### src/rtl/sd_cmd_engine.sv
// SD-card CMD line engine: serialises a 48-bit command with CRC7, then
// optionally collects and checks a short (48-bit) or long response.
module sd_cmd_engine #(
    parameter int NCR_MAX  = 64,
    parameter int NCC_GAP  = 8,
    parameter int LONG_LEN = 136
) (
    input  logic                sd_clk,
    input  logic                reset_n,
    input  logic                cmd_start,
    input  logic [39:0]         cmd_content,
    input  logic [1:0]          resp_type,
    input  logic                cmd_abort,
    input  logic                cmd_in,
    output logic                cmd_out,
    output logic                cmd_oe,
    output logic                cmd_ready,
    output logic                cmd_sent_strb,
    output logic                resp_valid_strb,
    output logic [LONG_LEN-1:0] resp_data,
    output logic                crc_err,
    output logic                idx_err,
    output logic                end_err,
    output logic                timeout_err
);

    localparam int CNT_A   = (LONG_LEN > NCR_MAX) ? LONG_LEN : NCR_MAX;
    localparam int CNT_B   = (CNT_A > NCC_GAP) ? CNT_A : NCC_GAP;
    localparam int CNT_MAX = (CNT_B > 48) ? CNT_B : 48;
    localparam int CW      = $clog2(CNT_MAX + 1);

    localparam logic [CW-1:0] SEND_LAST  = CW'(47);
    localparam logic [CW-1:0] SHORT_LAST = CW'(47);
    localparam logic [CW-1:0] LONG_LAST  = CW'(LONG_LEN - 1);
    localparam logic [CW-1:0] NCR_LAST   = CW'((NCR_MAX > 0) ? NCR_MAX - 1 : 0);
    localparam logic [CW-1:0] GAP_LOAD   = CW'((NCC_GAP > 0) ? NCC_GAP - 1 : 0);

    localparam logic [2:0] S_IDLE  = 3'd0;
    localparam logic [2:0] S_SEND  = 3'd1;
    localparam logic [2:0] S_WAIT  = 3'd2;
    localparam logic [2:0] S_RECV  = 3'd3;
    localparam logic [2:0] S_CHECK = 3'd4;
    localparam logic [2:0] S_GAP   = 3'd5;

    localparam logic [1:0] RT_NONE  = 2'b00;
    localparam logic [1:0] RT_SHORT = 2'b01;
    localparam logic [1:0] RT_LONG  = 2'b10;

    function automatic logic [6:0] crc7_next(input logic [6:0] c, input logic b);
        logic fb;
        fb = c[6] ^ b;
        return {c[5:3], c[2] ^ fb, c[1:0], fb};
    endfunction

    logic [2:0]          state_q = S_IDLE;
    logic [2:0]          state_d;
    logic [CW-1:0]       cnt_q = '0;
    logic [CW-1:0]       cnt_d;
    logic [46:0]         tx_q = '0;
    logic [46:0]         tx_d;
    logic [LONG_LEN-2:0] rx_q = '0;
    logic [LONG_LEN-2:0] rx_d;
    logic [5:0]          idx_q = '0;
    logic [5:0]          idx_d;
    logic [1:0]          type_q = RT_NONE;
    logic [1:0]          type_d;
    logic                cmd_out_q = 1'b1;
    logic                cmd_out_d;
    logic                cmd_oe_q = 1'b0;
    logic                cmd_oe_d;
    logic                sent_strb_q = 1'b0;
    logic                sent_strb_d;
    logic                valid_strb_q = 1'b0;
    logic                valid_strb_d;
    logic [LONG_LEN-1:0] resp_q = '0;
    logic [LONG_LEN-1:0] resp_d;
    logic                crc_err_q = 1'b0;
    logic                crc_err_d;
    logic                idx_err_q = 1'b0;
    logic                idx_err_d;
    logic                end_err_q = 1'b0;
    logic                end_err_d;
    logic                timeout_err_q = 1'b0;
    logic                timeout_err_d;

    logic [LONG_LEN-1:0] rx_full;
    logic [127:0]        rx_wide;
    logic [6:0]          cmd_crc;
    logic [6:0]          crc_short;
    logic [6:0]          crc_long;
    logic [CW-1:0]       rx_last;

    // rx_full is the response as it will look once this cycle's bit is shifted in.
    assign rx_full = {rx_q, cmd_in};
    assign rx_last = (type_q == RT_LONG) ? LONG_LAST : SHORT_LAST;

    generate
        if (LONG_LEN >= 128) begin : g_wide_trunc
            assign rx_wide = rx_full[127:0];
        end else begin : g_wide_pad
            assign rx_wide = {{(128 - LONG_LEN){1'b0}}, rx_full};
        end
    endgenerate

    always_comb begin
        cmd_crc   = '0;
        crc_short = '0;
        crc_long  = '0;
        for (int i = 39; i >= 0; i--) begin
            cmd_crc = crc7_next(cmd_crc, cmd_content[i]);
        end
        for (int i = 47; i >= 8; i--) begin
            crc_short = crc7_next(crc_short, rx_wide[i]);
        end
        for (int i = 127; i >= 8; i--) begin
            crc_long = crc7_next(crc_long, rx_wide[i]);
        end
    end

    always_comb begin
        state_d       = state_q;
        cnt_d         = cnt_q;
        tx_d          = tx_q;
        rx_d          = rx_q;
        idx_d         = idx_q;
        type_d        = type_q;
        cmd_out_d     = 1'b1;
        cmd_oe_d      = 1'b0;
        sent_strb_d   = 1'b0;
        valid_strb_d  = 1'b0;
        resp_d        = resp_q;
        crc_err_d     = crc_err_q;
        idx_err_d     = idx_err_q;
        end_err_d     = end_err_q;
        timeout_err_d = timeout_err_q;

        case (state_q)
            S_IDLE: begin
                if (cmd_start) begin
                    idx_d         = cmd_content[37:32];
                    type_d        = resp_type;
                    tx_d          = {cmd_content[38:0], cmd_crc, 1'b1};
                    cmd_out_d     = cmd_content[39];
                    cmd_oe_d      = 1'b1;
                    cnt_d         = SEND_LAST;
                    crc_err_d     = 1'b0;
                    idx_err_d     = 1'b0;
                    end_err_d     = 1'b0;
                    timeout_err_d = 1'b0;
                    state_d       = S_SEND;
                end
            end
            S_SEND: begin
                if (cnt_q == '0) begin
                    sent_strb_d = 1'b1;
                    if (type_q == RT_NONE) begin
                        cnt_d   = GAP_LOAD;
                        state_d = S_GAP;
                    end else begin
                        cnt_d   = '0;
                        state_d = S_WAIT;
                    end
                end else begin
                    cmd_out_d = tx_q[46];
                    cmd_oe_d  = 1'b1;
                    tx_d      = {tx_q[45:0], 1'b1};
                    cnt_d     = cnt_q - 1'b1;
                end
            end
            S_WAIT: begin
                if (!cmd_in) begin
                    // The start bit (0) enters as bit 0 and shifts up to the MSB.
                    rx_d    = '0;
                    cnt_d   = CW'(1);
                    state_d = S_RECV;
                end else if (cnt_q == NCR_LAST) begin
                    timeout_err_d = 1'b1;
                    valid_strb_d  = 1'b1;
                    cnt_d         = GAP_LOAD;
                    state_d       = S_GAP;
                end else begin
                    cnt_d = cnt_q + 1'b1;
                end
            end
            S_RECV: begin
                rx_d = rx_full[LONG_LEN-2:0];
                if (cnt_q == rx_last) begin
                    // Results are registered here so they are visible during CHECK.
                    resp_d       = rx_full;
                    valid_strb_d = 1'b1;
                    crc_err_d    = ((type_q == RT_SHORT) && (crc_short != rx_wide[7:1])) ||
                                   ((type_q == RT_LONG)  && (crc_long  != rx_wide[7:1]));
                    idx_err_d    = (type_q == RT_SHORT) && (rx_wide[45:40] != idx_q);
                    end_err_d    = ~rx_wide[0];
                    state_d      = S_CHECK;
                end else begin
                    cnt_d = cnt_q + 1'b1;
                end
            end
            S_CHECK: begin
                cnt_d   = GAP_LOAD;
                state_d = S_GAP;
            end
            S_GAP: begin
                if (cnt_q == '0) begin
                    state_d = S_IDLE;
                end else begin
                    cnt_d = cnt_q - 1'b1;
                end
            end
            default: begin
                state_d = S_IDLE;
            end
        endcase

        // Abort wins over everything, including a simultaneous cmd_start.
        if (cmd_abort) begin
            state_d       = S_IDLE;
            idx_d         = idx_q;
            type_d        = type_q;
            cmd_out_d     = 1'b1;
            cmd_oe_d      = 1'b0;
            sent_strb_d   = 1'b0;
            valid_strb_d  = 1'b0;
            resp_d        = resp_q;
            crc_err_d     = crc_err_q;
            idx_err_d     = idx_err_q;
            end_err_d     = end_err_q;
            timeout_err_d = timeout_err_q;
        end
    end

    always_ff @(posedge sd_clk) begin
        if (!reset_n) begin
            state_q       <= S_IDLE;
            cnt_q         <= '0;
            tx_q          <= '0;
            rx_q          <= '0;
            idx_q         <= '0;
            type_q        <= RT_NONE;
            cmd_out_q     <= 1'b1;
            cmd_oe_q      <= 1'b0;
            sent_strb_q   <= 1'b0;
            valid_strb_q  <= 1'b0;
            resp_q        <= '0;
            crc_err_q     <= 1'b0;
            idx_err_q     <= 1'b0;
            end_err_q     <= 1'b0;
            timeout_err_q <= 1'b0;
        end else begin
            state_q       <= state_d;
            cnt_q         <= cnt_d;
            tx_q          <= tx_d;
            rx_q          <= rx_d;
            idx_q         <= idx_d;
            type_q        <= type_d;
            cmd_out_q     <= cmd_out_d;
            cmd_oe_q      <= cmd_oe_d;
            sent_strb_q   <= sent_strb_d;
            valid_strb_q  <= valid_strb_d;
            resp_q        <= resp_d;
            crc_err_q     <= crc_err_d;
            idx_err_q     <= idx_err_d;
            end_err_q     <= end_err_d;
            timeout_err_q <= timeout_err_d;
        end
    end

    assign cmd_out         = cmd_out_q;
    assign cmd_oe          = cmd_oe_q;
    assign cmd_ready       = (state_q == S_IDLE);
    assign cmd_sent_strb   = sent_strb_q;
    assign resp_valid_strb = valid_strb_q;
    assign resp_data       = resp_q;
    assign crc_err         = crc_err_q;
    assign idx_err         = idx_err_q;
    assign end_err         = end_err_q;
    assign timeout_err     = timeout_err_q;

endmodule

### config.mk
export PLATFORM = ihp-sg13g2
export DESIGN_NAME = sd_cmd_engine
export DESIGN_NICKNAME = d
export VERILOG_FILES = /design/src/rtl/sd_cmd_engine.sv
export SDC_FILE = /design/constraint.sdc
export NUM_CORES = 1
export LEC_CHECK = 0
export BUFFER_PORTS_ARGS = -buffer_cell sg13g2_buf_4
export CORE_UTILIZATION = 45
export CTS_CLUSTER_DIAMETER = 40
export DETAILED_ROUTE_END_ITERATION = 16
export PLACE_DENSITY = 0.7
export SLEW_MARGIN = 15
export SYNTH_ARGS = -nofsm -noshare
export SYNTH_HDL_FRONTEND = slang
export SYNTH_SLANG_ARGS = --single-unit
### constraint.sdc
create_clock -name sd_clk -period 2.99 [get_ports sd_clk]
set_input_delay 0.299 -clock sd_clk [delete_from_list [all_inputs] [get_ports sd_clk]]
set_output_delay 0.299 -clock sd_clk [all_outputs]
set_load 0.02 [all_outputs]
# == After elaboration in Yosys (flattened, before gate mapping) ==
# Cells that the tools add are included.
# W data, S select, Z words.
# word_totals
inputBits,47
register_bits,345
wordCells,488
# op_classes
n_mux,43
n_eq_ne,23
add_sub_neg,2
n_reduce_logical,22
bitwise_logic,383
# ops
op,count
$xor A1 B1 Y1,379
$pmux W135 S2,1
$mux W135,1
$mux W47,2
$pmux W47 S2,1
$mux W8,7
$pmux W8 S6,1
$mux W3,8
$ne A2 B2 Y1 const B,10
$pmux W3 S6,1
$mux W1,14
$ne A7 B7 Y1,2
$pmux W1 S2,7
$reduce_and A5 Y1,2
$reduce_and A3 Y1,3
$add A8 B1 Y8 const B,1
$eq A8 B6 Y1 const B,1
$eq A8 B8 Y1,1
$logic_not A8 Y1,1
$reduce_and A4 Y1,2
$reduce_bool A2 Y1,4
$sub A8 B1 Y8 const B,1
$eq A3 B2 Y1 const B,2
$eq A3 B3 Y1 const B,2
other kinds (14),19

# == Logic depth before layout (Yosys ltp) ==
# Gate-level depths: netlist (run 1).
# logic_depth
depth_word,64
depth_mapped,21
depth_no_buf,18

# == Worst setup path after synthesis (run 1) ==
# OpenSTA, ideal clock, no wires.
# synth_timing
kind,flip-flop to flip-flop
start,reg rx_q[121]
end,reg crc_err_q (netlist: crc_err)
path_stages_with_launch,20
synth_period_minus_slack_ns,3.259
required_time_ns,2.857
path_slack_ns,-0.269
setup_time_ns,0.133
path_buffers,1
t_arrival_ns,3.126
cell_sequence,dfrbpq_1 buf_16 xor2_1 xnor2_1 xnor2_1 xnor2_1 xnor2_1 xnor2_1 xnor2_1 xnor2_1 xnor2_1 xor2_1 xnor2_1 xnor2_1 xnor2_1 xnor2_1 xnor2_1 mux2_2 nor2_2 a221oi_1
# synth_via
elab_chain_cells,63
word_cells_on_any_way,220
# synth_lines
element,line,rtl
start: declaration,61,logic [LONG_LEN-2:0] rx_q = '0;
start signal: assignment,254,rx_q <= rx_d;
$xor A1 B1 Y1 (*),51,fb = c[6] ^ b;
$xor A1 B1 Y1,52,"return {c[5:3], c[2] ^ fb, c[1:0], fb};"
$xor A1 B1 Y1,51,
$xor A1 B1 Y1,52,
$xor A1 B1 Y1,51,
$xor A1 B1 Y1,52,
$xor A1 B1 Y1,51,
$xor A1 B1 Y1,52,
[... 47 more ...],-,
$xor A1 B1 Y1,52,
$xor A1 B1 Y1,51,
$xor A1 B1 Y1,52,
$ne A7 B7 Y1 (*),192,((type_q == RT_LONG) && (crc_long != rx_wide[7:1]));
$logic_and A1 B1 Y1 (*),192,
$logic_or A1 B1 Y1 (*),191,crc_err_d = ((type_q == RT_SHORT) && (crc_short != rx_wide[7:1])) ||
$mux W1 (*),187,if (cnt_q == rx_last) begin
$pmux W1 S2 (*),137,case (state_q)
end signal: assignment,262,crc_err_q <= crc_err_d;
end: declaration,77,logic crc_err_q = 1'b0;
# Mark *: on every way between the ends. The rest lies on a longest branch, timed or not. The select of a mux whose other input is x is not followed.
# A chain may end at the register's enable or synchronous reset.

# == Final worst setup path (run 1) ==
# layout_timing
start,reg rx_q[123]
end,reg crc_err_q (netlist: crc_err)
# layout_via
elab_chain_cells,64
word_cells_on_any_way,223
# layout_lines
element,line
$xor A1 B1 Y1,52
$xor A1 B1 Y1,51
$xor A1 B1 Y1,52
$xor A1 B1 Y1,51
$xor A1 B1 Y1,52
$xor A1 B1 Y1,51
$xor A1 B1 Y1,52
$xor A1 B1 Y1,51
[... 48 more ...],-
$xor A1 B1 Y1,52
$xor A1 B1 Y1,51
$xor A1 B1 Y1,52
$ne A7 B7 Y1 (*),192
$logic_and A1 B1 Y1 (*),192
$logic_or A1 B1 Y1 (*),191
$mux W1 (*),187
$pmux W1 S2 (*),137
# Marks and branches as above.

==> results of run 1 <==
==> layer usage <==
metal | vias up | routed length, um | GRT usage [%]
Metal1 | 8694 | - | -
Metal2 | 7457 | 40600 | 24.3
Metal3 | 266 | 32100 | 15.0
Metal4 | 0 | 1620 | 0.148
Metal5 | - | 0 | 0
==> synthesized netlist by cell type (2+ instances only) <==
master,instances
a21o_1,2
a21oi_1,242
a221oi_1,6
a22oi_1,146
and2_1,18
and3_1,3
buf_1,288
buf_2,6
buf_8,3
dfrbpq_1,345
inv_1,12
mux2_1,14
nand2_1,247
nand2b_1,13
nand3_1,8
nand3b_1,2
nor2_1,217
nor2b_1,8
nor3_1,19
nor4_1,3
o21ai_1,160
or2_1,4
xnor2_1,405
xor2_1,63
==> where the power goes <==
part | internal, mW | switching (mW)
clock | 5.51 | 2.02
sequential | 6.37 | 0.0301
combinational | 0.394 | 0.520
total | 12.3 | 2.57
==> area by class of cell <==
class	count	area, sq um
fillers	4034	31900
flip-flops and latches	345	16900
multi-input cells	1584	16500
repair buffers	544	5410
clock buffers	118	5110
tie cells	345	2500
clock inverters	35	270
inverters	12	65.3
==> registers in the layout, indices dropped and copies added, names as in the netlist <==
register         count
cmd_oe               1
cmd_out              1
cmd_sent_strb        1
cnt_q                8
crc_err              1
end_err              1
idx_err              1
idx_q                6
resp_data          136
resp_valid_strb      1
rx_q               135
state_q              3
timeout_err          1
tx_q                47
type_q               2
==> metrics by stage <==
| stage | utilization, % | instance area (sq um) | power, mW | setup TNS [ns] |
|---|---|---|---|---|
| 6_report | 59.5 | 46800 | 14.8 | -0.227 |
| 5_1_grt | 59.5 | 46800 | 15.2 | -0.479 |
| 4_1_cts | 59.5 | 46800 | 14.9 | -0.134 |
| 3_5_place_dp | 52.4 | 41200 | 7.34 | -0.294 |
| 3_3_place_gp | 52.4 | 41200 | 7.33 | -0.133 |
| 2_1_floorplan | - | 38300 | 7.15 | -0.207 |
==> cell usage in the layout, fill, tap and decap left out, types with 19 or more instances in the layout <==
cell type	count
nor2_1	217
nand2_1	247
a22oi_1	146
nor3_1	19
dfrbpq_1	340
buf_4	194
buf_16	107
tiehi	345
a21oi_1	242
xnor2_1	405
inv_1	21
o21ai_1	160
xor2_1	63
buf_2	29
buf_1	321
==> worst paths after layout <==
check                                            start                         to  slack, ns  cells after the start
worst max-delay path            rx_q[123]$_SDFFE_PN0P_       crc_err$_SDFFE_PN0P_      -0.23                     22
worst min-delay path                            cmd_in  resp_data[0]$_SDFFE_PN0P_       0.21                      3
worst max register to register  rx_q[123]$_SDFFE_PN0P_       crc_err$_SDFFE_PN0P_      -0.23                     22
worst min register to register    tx_q[7]$_SDFFE_PN0P_       tx_q[7]$_SDFFE_PN0P_       0.29                      2
==> worst max-delay path: stages (launching register included) <==
cell and delay, ns:
dfrbpq_2 0.18, buf_2 0.08, xnor2_1 0.09, xnor2_1 0.17, xor2_1 0.15, xnor2_1 0.20
xnor2_1 0.18, buf_2 0.13, xnor2_1 0.10, xnor2_1 0.12, buf_2 0.11, xnor2_1 0.10
xnor2_1 0.12, xor2_1 0.15, buf_1 0.10, xnor2_1 0.13, xnor2_1 0.13, xnor2_1 0.17
xnor2_1 0.19, xnor2_1 0.14, mux2_2 0.20, nor2_2 0.05, a221oi_1 0.06
==> cells by family after synthesis <==
logic type,Yosys count
AO/OA/AOI/OAI,556
XOR/XNOR,468
buffers and inverters,310
flip-flops,345
multiplexers,15
other,1
AND/OR/NAND/NOR,545
==> what timing repair did <==
item / in CTS / in global routing
setup buffers: 25 / 4
pin swaps: 34 / 17
endpoints found under the setup margin: 1 / 1
cloned: 0 / 0
endpoints found under the hold margin: 0 / 0
resized for setup: 9 / 1
==> reports/metrics.yaml, run 1 <==
outcome:
  status: "complete, but fails checks"
  violations: "max-fanout violations, negative setup slack"
synthesis:
  syn_area_sq_um: 35800
  synth_comb_area_leader: "XOR/XNOR gates"
  synth_xor_area_share_pct: 19.0
  yosys.cell_types.count: 30
  yosysSeqAreaShare_pct: 47.2
  ys_warn_count: 1
  postSynthAreaPerCell_sq_um: 16.0
  syn_inst: 2240
  synth.top_cell.area_share_pct: 47.2
  synth-seq-cells: 345
  synth.area.mux_share_pct: 0.766
  yosys-top-cells-area: "dfrbpq_1 (47%), xnor2_1 (16%), a21oi_1 (6.1%)"
  synthSimpleGateAreaFrac_pct: 11.5
  synthFlopType: "dfrbpq_1"
  synth_compound_area_share_pct: 14.9
  yosys.area.top_type: "dfrbpq_1"
setup_path:
  critical_path_arrival_ns: 3.41
  worstSetupEndpointType: "register"
  cp_max_fo: 3
  startpoint_type: "register"
  required_ns: 3.18
  critPathKind: "register to register"
floorplan:
  start_util_pct: 45.5
  die_area_sq_um: 100000
  ios: 192
  fp-row-count: 74
  die_x_um: 317
  fp.coreArea_sq_um: 78700
  die_h_um: 317
  taps: 0
timing:
  tightest_slew_ns: 0.578
  setup_slack_ns: -0.227
  fmax_mhz: 311
  drv_fanout: 1
  setup_viol: 1
  min_period_over_period_pct: 108
  hold_viol_final: 0
  fin_hold_ws_ns: 0.213
  maxSlewHeadroom_pct: 77.0
  fin_skew_ns: 0.00793
  slew_violations: 0
  rsz0062_at_grt: "true"
  period_needed_ns: 3.22
detailed_routing:
  drc: 0
  via_count: 16417
  wirelength_mm: 74.2
  avgRoutedWirePerCell_um: 24.9
  final_antenna_net_count: 0
  via_per_inst: 5.50
  first_iter_violations: 827
  drtPass1Iterations: 4
cells_and_area:
  drive_gt1_share_pct: 12.6
  final_nets: 2971
  syn2layout_area_growth_pct: 30.8
  diodes: 0
  fin_cells: 2983
clock_tree:
  clkTransAtPathRegs_ns: 0.02
  cts_max_level: 4
  cts_root_buffer: "buf_16"
  cts.path.max_buffers: 3
  ctsHoldBuffers: 0
  cts_tree: "built"
  clock_latency_ns: 0.32
  cts_num_sinks: 345
  cts_made_buffers: 92
global_routing:
  grt_pass1_wl_mm: 117
  grt_usage_pct: 9.62
  grt_pass1_vias: 17056
  grt_max_degree: 17
  grt_overflow: 0
  antenna_found_initial: 0
placement:
  place_inst: 2802
  hpwl_mm: 57.6
  place_ws_ns: -0.294
  gp_congestion: 0.528
  portBuffers: 191
flow_run:
  cap_violations: 0
pwr:
  power_density_nw_per_um2: 317
  peakVddDrop_mv: 6.50
  leakagePower_nw: 2330
hold_path:
  hold_class: "primary input to register"
Note: power is estimated with default switching activity, not from simulation.
==> run 2, diff against run 1 <==
Settings changed: CORE_MARGIN set to 20, SKIP_CTS_REPAIR_TIMING set to 1.
==> reports/metrics.yaml, run 2 (synthesis results as in run 1) <==
outcome:
  status: "complete, but fails checks"  # unchanged
  violations: "max-fanout violations, negative setup slack"  # unchanged
timing:
  fin_skew_ns: 0.0117  # was 0.00793 ns
  setup_viol: 1  # unchanged
  fin_hold_ws_ns: 0.147  # was 0.213 ns
  maxSlewHeadroom_pct: 66.6  # was 77.0%
  tightest_slew_ns: 0.838  # was 0.578 ns
  drv_fanout: 1  # unchanged
  fmax_mhz: 313  # was 311 MHz
  setup_slack_ns: -0.201  # was -0.227 ns
  min_period_over_period_pct: 107  # was 108%
  slew_violations: 0  # unchanged
  period_needed_ns: 3.19  # was 3.22 ns
  hold_viol_final: 0  # unchanged
  rsz0062_at_grt: "true"  # unchanged
global_routing:
  antenna_found_initial: 0  # unchanged
  grt_usage_pct: 9.34  # was 9.62%
  grt_max_degree: 17  # unchanged
  grt_pass1_vias: 16876  # was 17056
  grt_overflow: 0  # unchanged
  grt_pass1_wl_mm: 115  # was 117 mm
setup_path:
  critPathKind: "register to register"  # unchanged
  crit_chain: "buf_2 > xor2_1 > xnor2_1 > buf_2 > xnor2_1 > buf_1 > xor2_1 > xnor2_1 > xnor2_1 > xnor2_1 > xnor2_1 > xnor2_1 > xor2_1 > xnor2_1 > xnor2_1 > xnor2_1 > xnor2_1 > mux2_1 > nand3_1 > a221oi_1 > a221oi_1"  # was buf_2 > xnor2_1 > xnor2_1 > xor2_1 > xnor2_1 > xnor2_1 > buf_2 > xnor2_1 > xnor2_1 > buf_2 > xnor2_1 > xnor2_1 > xor2_1 > buf_1 > xnor2_1 > xnor2_1 > xnor2_1 > xnor2_1 > xnor2_1 > mux2_2 > nor2_2 > a221oi_1
  cp_max_fo: 6  # was 3
  cp_slowest_stage_delay_ns: 0.20  # about the same
  critPathMostFrequentCell: "xnor2_1"  # unchanged
  critical_path_arrival_ns: 3.38  # was 3.41 ns
  worstSetupEndpointType: "register"  # unchanged
  path_depth: 21  # was 22
  startpoint_type: "register"  # unchanged
  cp.buffers_inverters: 3  # was 4
  critPathTopFamily: "XOR/XNOR gates"  # unchanged
  reg2reg_depth: 21  # was 22
  required_ns: 3.18  # about the same
  crit_slowest_cell: "dfrbpq_1"  # was xnor2_1
pwr:
  p_total_mw: 14.7  # was 14.8 mW
  peakVddDrop_mv: 12.8  # was 6.50 mV
  seq_power_share_pct: 43.7  # was 43.1%
  switching_share_pct: 17.5  # was 17.3%
  leakagePower_nw: 2290  # was 2330 nW
  comb_power_share_pct: 6.4  # was 6.2%
  p_switching_mw: 2.57  # about the same
  p_int_mw: 12.1  # was 12.3 mW
  power_density_nw_per_um2: 315  # was 317 nW/um^2
  clkPwrFrac_pct: 50.0  # was 50.7%
clock_tree:
  cts.path.max_buffers: 3  # unchanged
  cts_tree: "built"  # unchanged
  clkTransAtPathRegs_ns: 0.02  # about the same
  cts_root_buffer: "buf_16"  # unchanged
  cts_made_buffers: 94  # was 92
  clock_latency_ns: 0.33  # was 0.32 ns
  cts_num_sinks: 345  # unchanged
  cts_max_level: 4  # unchanged
placement:
  place_area_sq_um: 41100  # was 41200 sq um
  place_inst: 2783  # was 2802
  portBuffers: 191  # unchanged
  hpwl_mm: 58.1  # was 57.6 mm
  gp_congestion: 0.522  # was 0.528
floorplan:
  taps: 0  # unchanged
  fp-row-count: 73  # was 74
  die_area_sq_um: 104000  # was 100000 sq um
  ios: 192  # unchanged
  die_x_um: 322  # was 317 um
  die_h_um: 322  # was 317 um
  start_util_pct: 46.0  # was 45.5%
  fp.coreArea_sq_um: 77700  # was 78700 sq um
flow_run:
  cap_violations: 0  # unchanged
cells_and_area:
  layout_commonest_cell: "xnor2_1"  # unchanged
  diodes: 0  # unchanged
  syn2layout_area_growth_pct: 30.0  # was 30.8%
  fin_cells: 2958  # was 2983
  layout_common_cells: "xnor2_1 (405), tiehi (345), dfrbpq_1 (341), buf_1 (292), nand2_1 (247)"  # was xnor2_1 (405), tiehi (345), dfrbpq_1 (340), buf_1 (321), nand2_1 (247)
  fillCellCount: 3966  # was 4034
  utilization_pct: 59.8  # was 59.5%
  fin_area_sq_um: 46500  # was 46800 sq um
  drive_gt1_share_pct: 12.4  # was 12.6%
  final_nets: 2944  # was 2971
  largest_reg_flops: 136  # unchanged
detailed_routing:
  drtPass1Iterations: 5  # was 4
  via_per_inst: 5.49  # was 5.50
  first_iter_violations: 804  # was 827
  drc: 0  # unchanged
  wirelength_mm: 74.5  # was 74.2 mm
  final_antenna_net_count: 0  # unchanged
  via_count: 16252  # was 16417
  avgRoutedWirePerCell_um: 25.2  # was 24.9 um
hold_path:
  whs_path_depth: 3  # unchanged
  hold_class: "primary input to register"  # unchanged
-- run 2: cell types whose count changed in the layout (fill, tap and decap cells not counted), moves of 2 or more --
cell / delta
buf_2: -2
inv_2: -2
inv_1: +10
buf_16: -3
buf_1: -29
-- run 2: per-layer routing --
layer / routed length [um] / track usage [%]
Metal2: 41000 / 23.7
Metal3: 31900 / 14.5
Metal4: 1670 / 0.0701
Metal5: 0 / 0
-- run 2: worst paths after layout --
kind / endpoint / slack, ns / start
max reg2reg: crc_err$_SDFFE_PN0P_ / -0.20 / rx_q[122]$_SDFFE_PN0P_
min reg2reg: tx_q[2]$_SDFFE_PN0P_ / 0.30 / tx_q[2]$_SDFFE_PN0P_
min: tx_q[0]$_SDFFE_PN0P_ / 0.15 / reset_n
max: crc_err$_SDFFE_PN0P_ / -0.20 / rx_q[122]$_SDFFE_PN0P_
-- run 2: worst reg2reg max path: cells and delay by family, from the launching register on --
kind | cells | stage delay (ns)
buf+inv | 3 | 0.38
flops | 1 | 0.20
simple gates | 1 | 0.10
compound gates | 2 | 0.26
mux | 1 | 0.15
xor+xnor | 14 | 2.01
-- run 2: cell type report --
type / count / area, sq um / share of cell area [%]
Clock inverter: 44 / 321 / 0.690
Tie cell: 345 / 2500 / 5.38
Inverter: 12 / 65.3 / 0.140
Clock buffer: 113 / 4930 / 10.6
Timing Repair Buffer: 515 / 5240 / 11.3
Multi-Input combinational cell: 1584 / 16500 / 35.6
Sequential cell: 345 / 16900 / 36.4
-- run 2: through the flow --
step / setup TNS [ns] / setup WS, ns
floorplan: -0.207 / -0.207
global placement: -0.0973 / -0.0973
detailed placement: -0.225 / -0.225
CTS: -0.247 / -0.247
global route: -0.473 / -0.473
finish: -0.201 / -0.201
-- run 2: power groups by stage --
stage               logic (mW)  clock network [mW]  registers [mW]
finish                   0.935                7.32            6.40
global route              1.02                7.59            6.40
floorplan                0.719                   0            6.43
detailed placement       0.911                   0            6.45
CTS                      0.920                7.37            6.40
global placement         0.887                   0            6.44
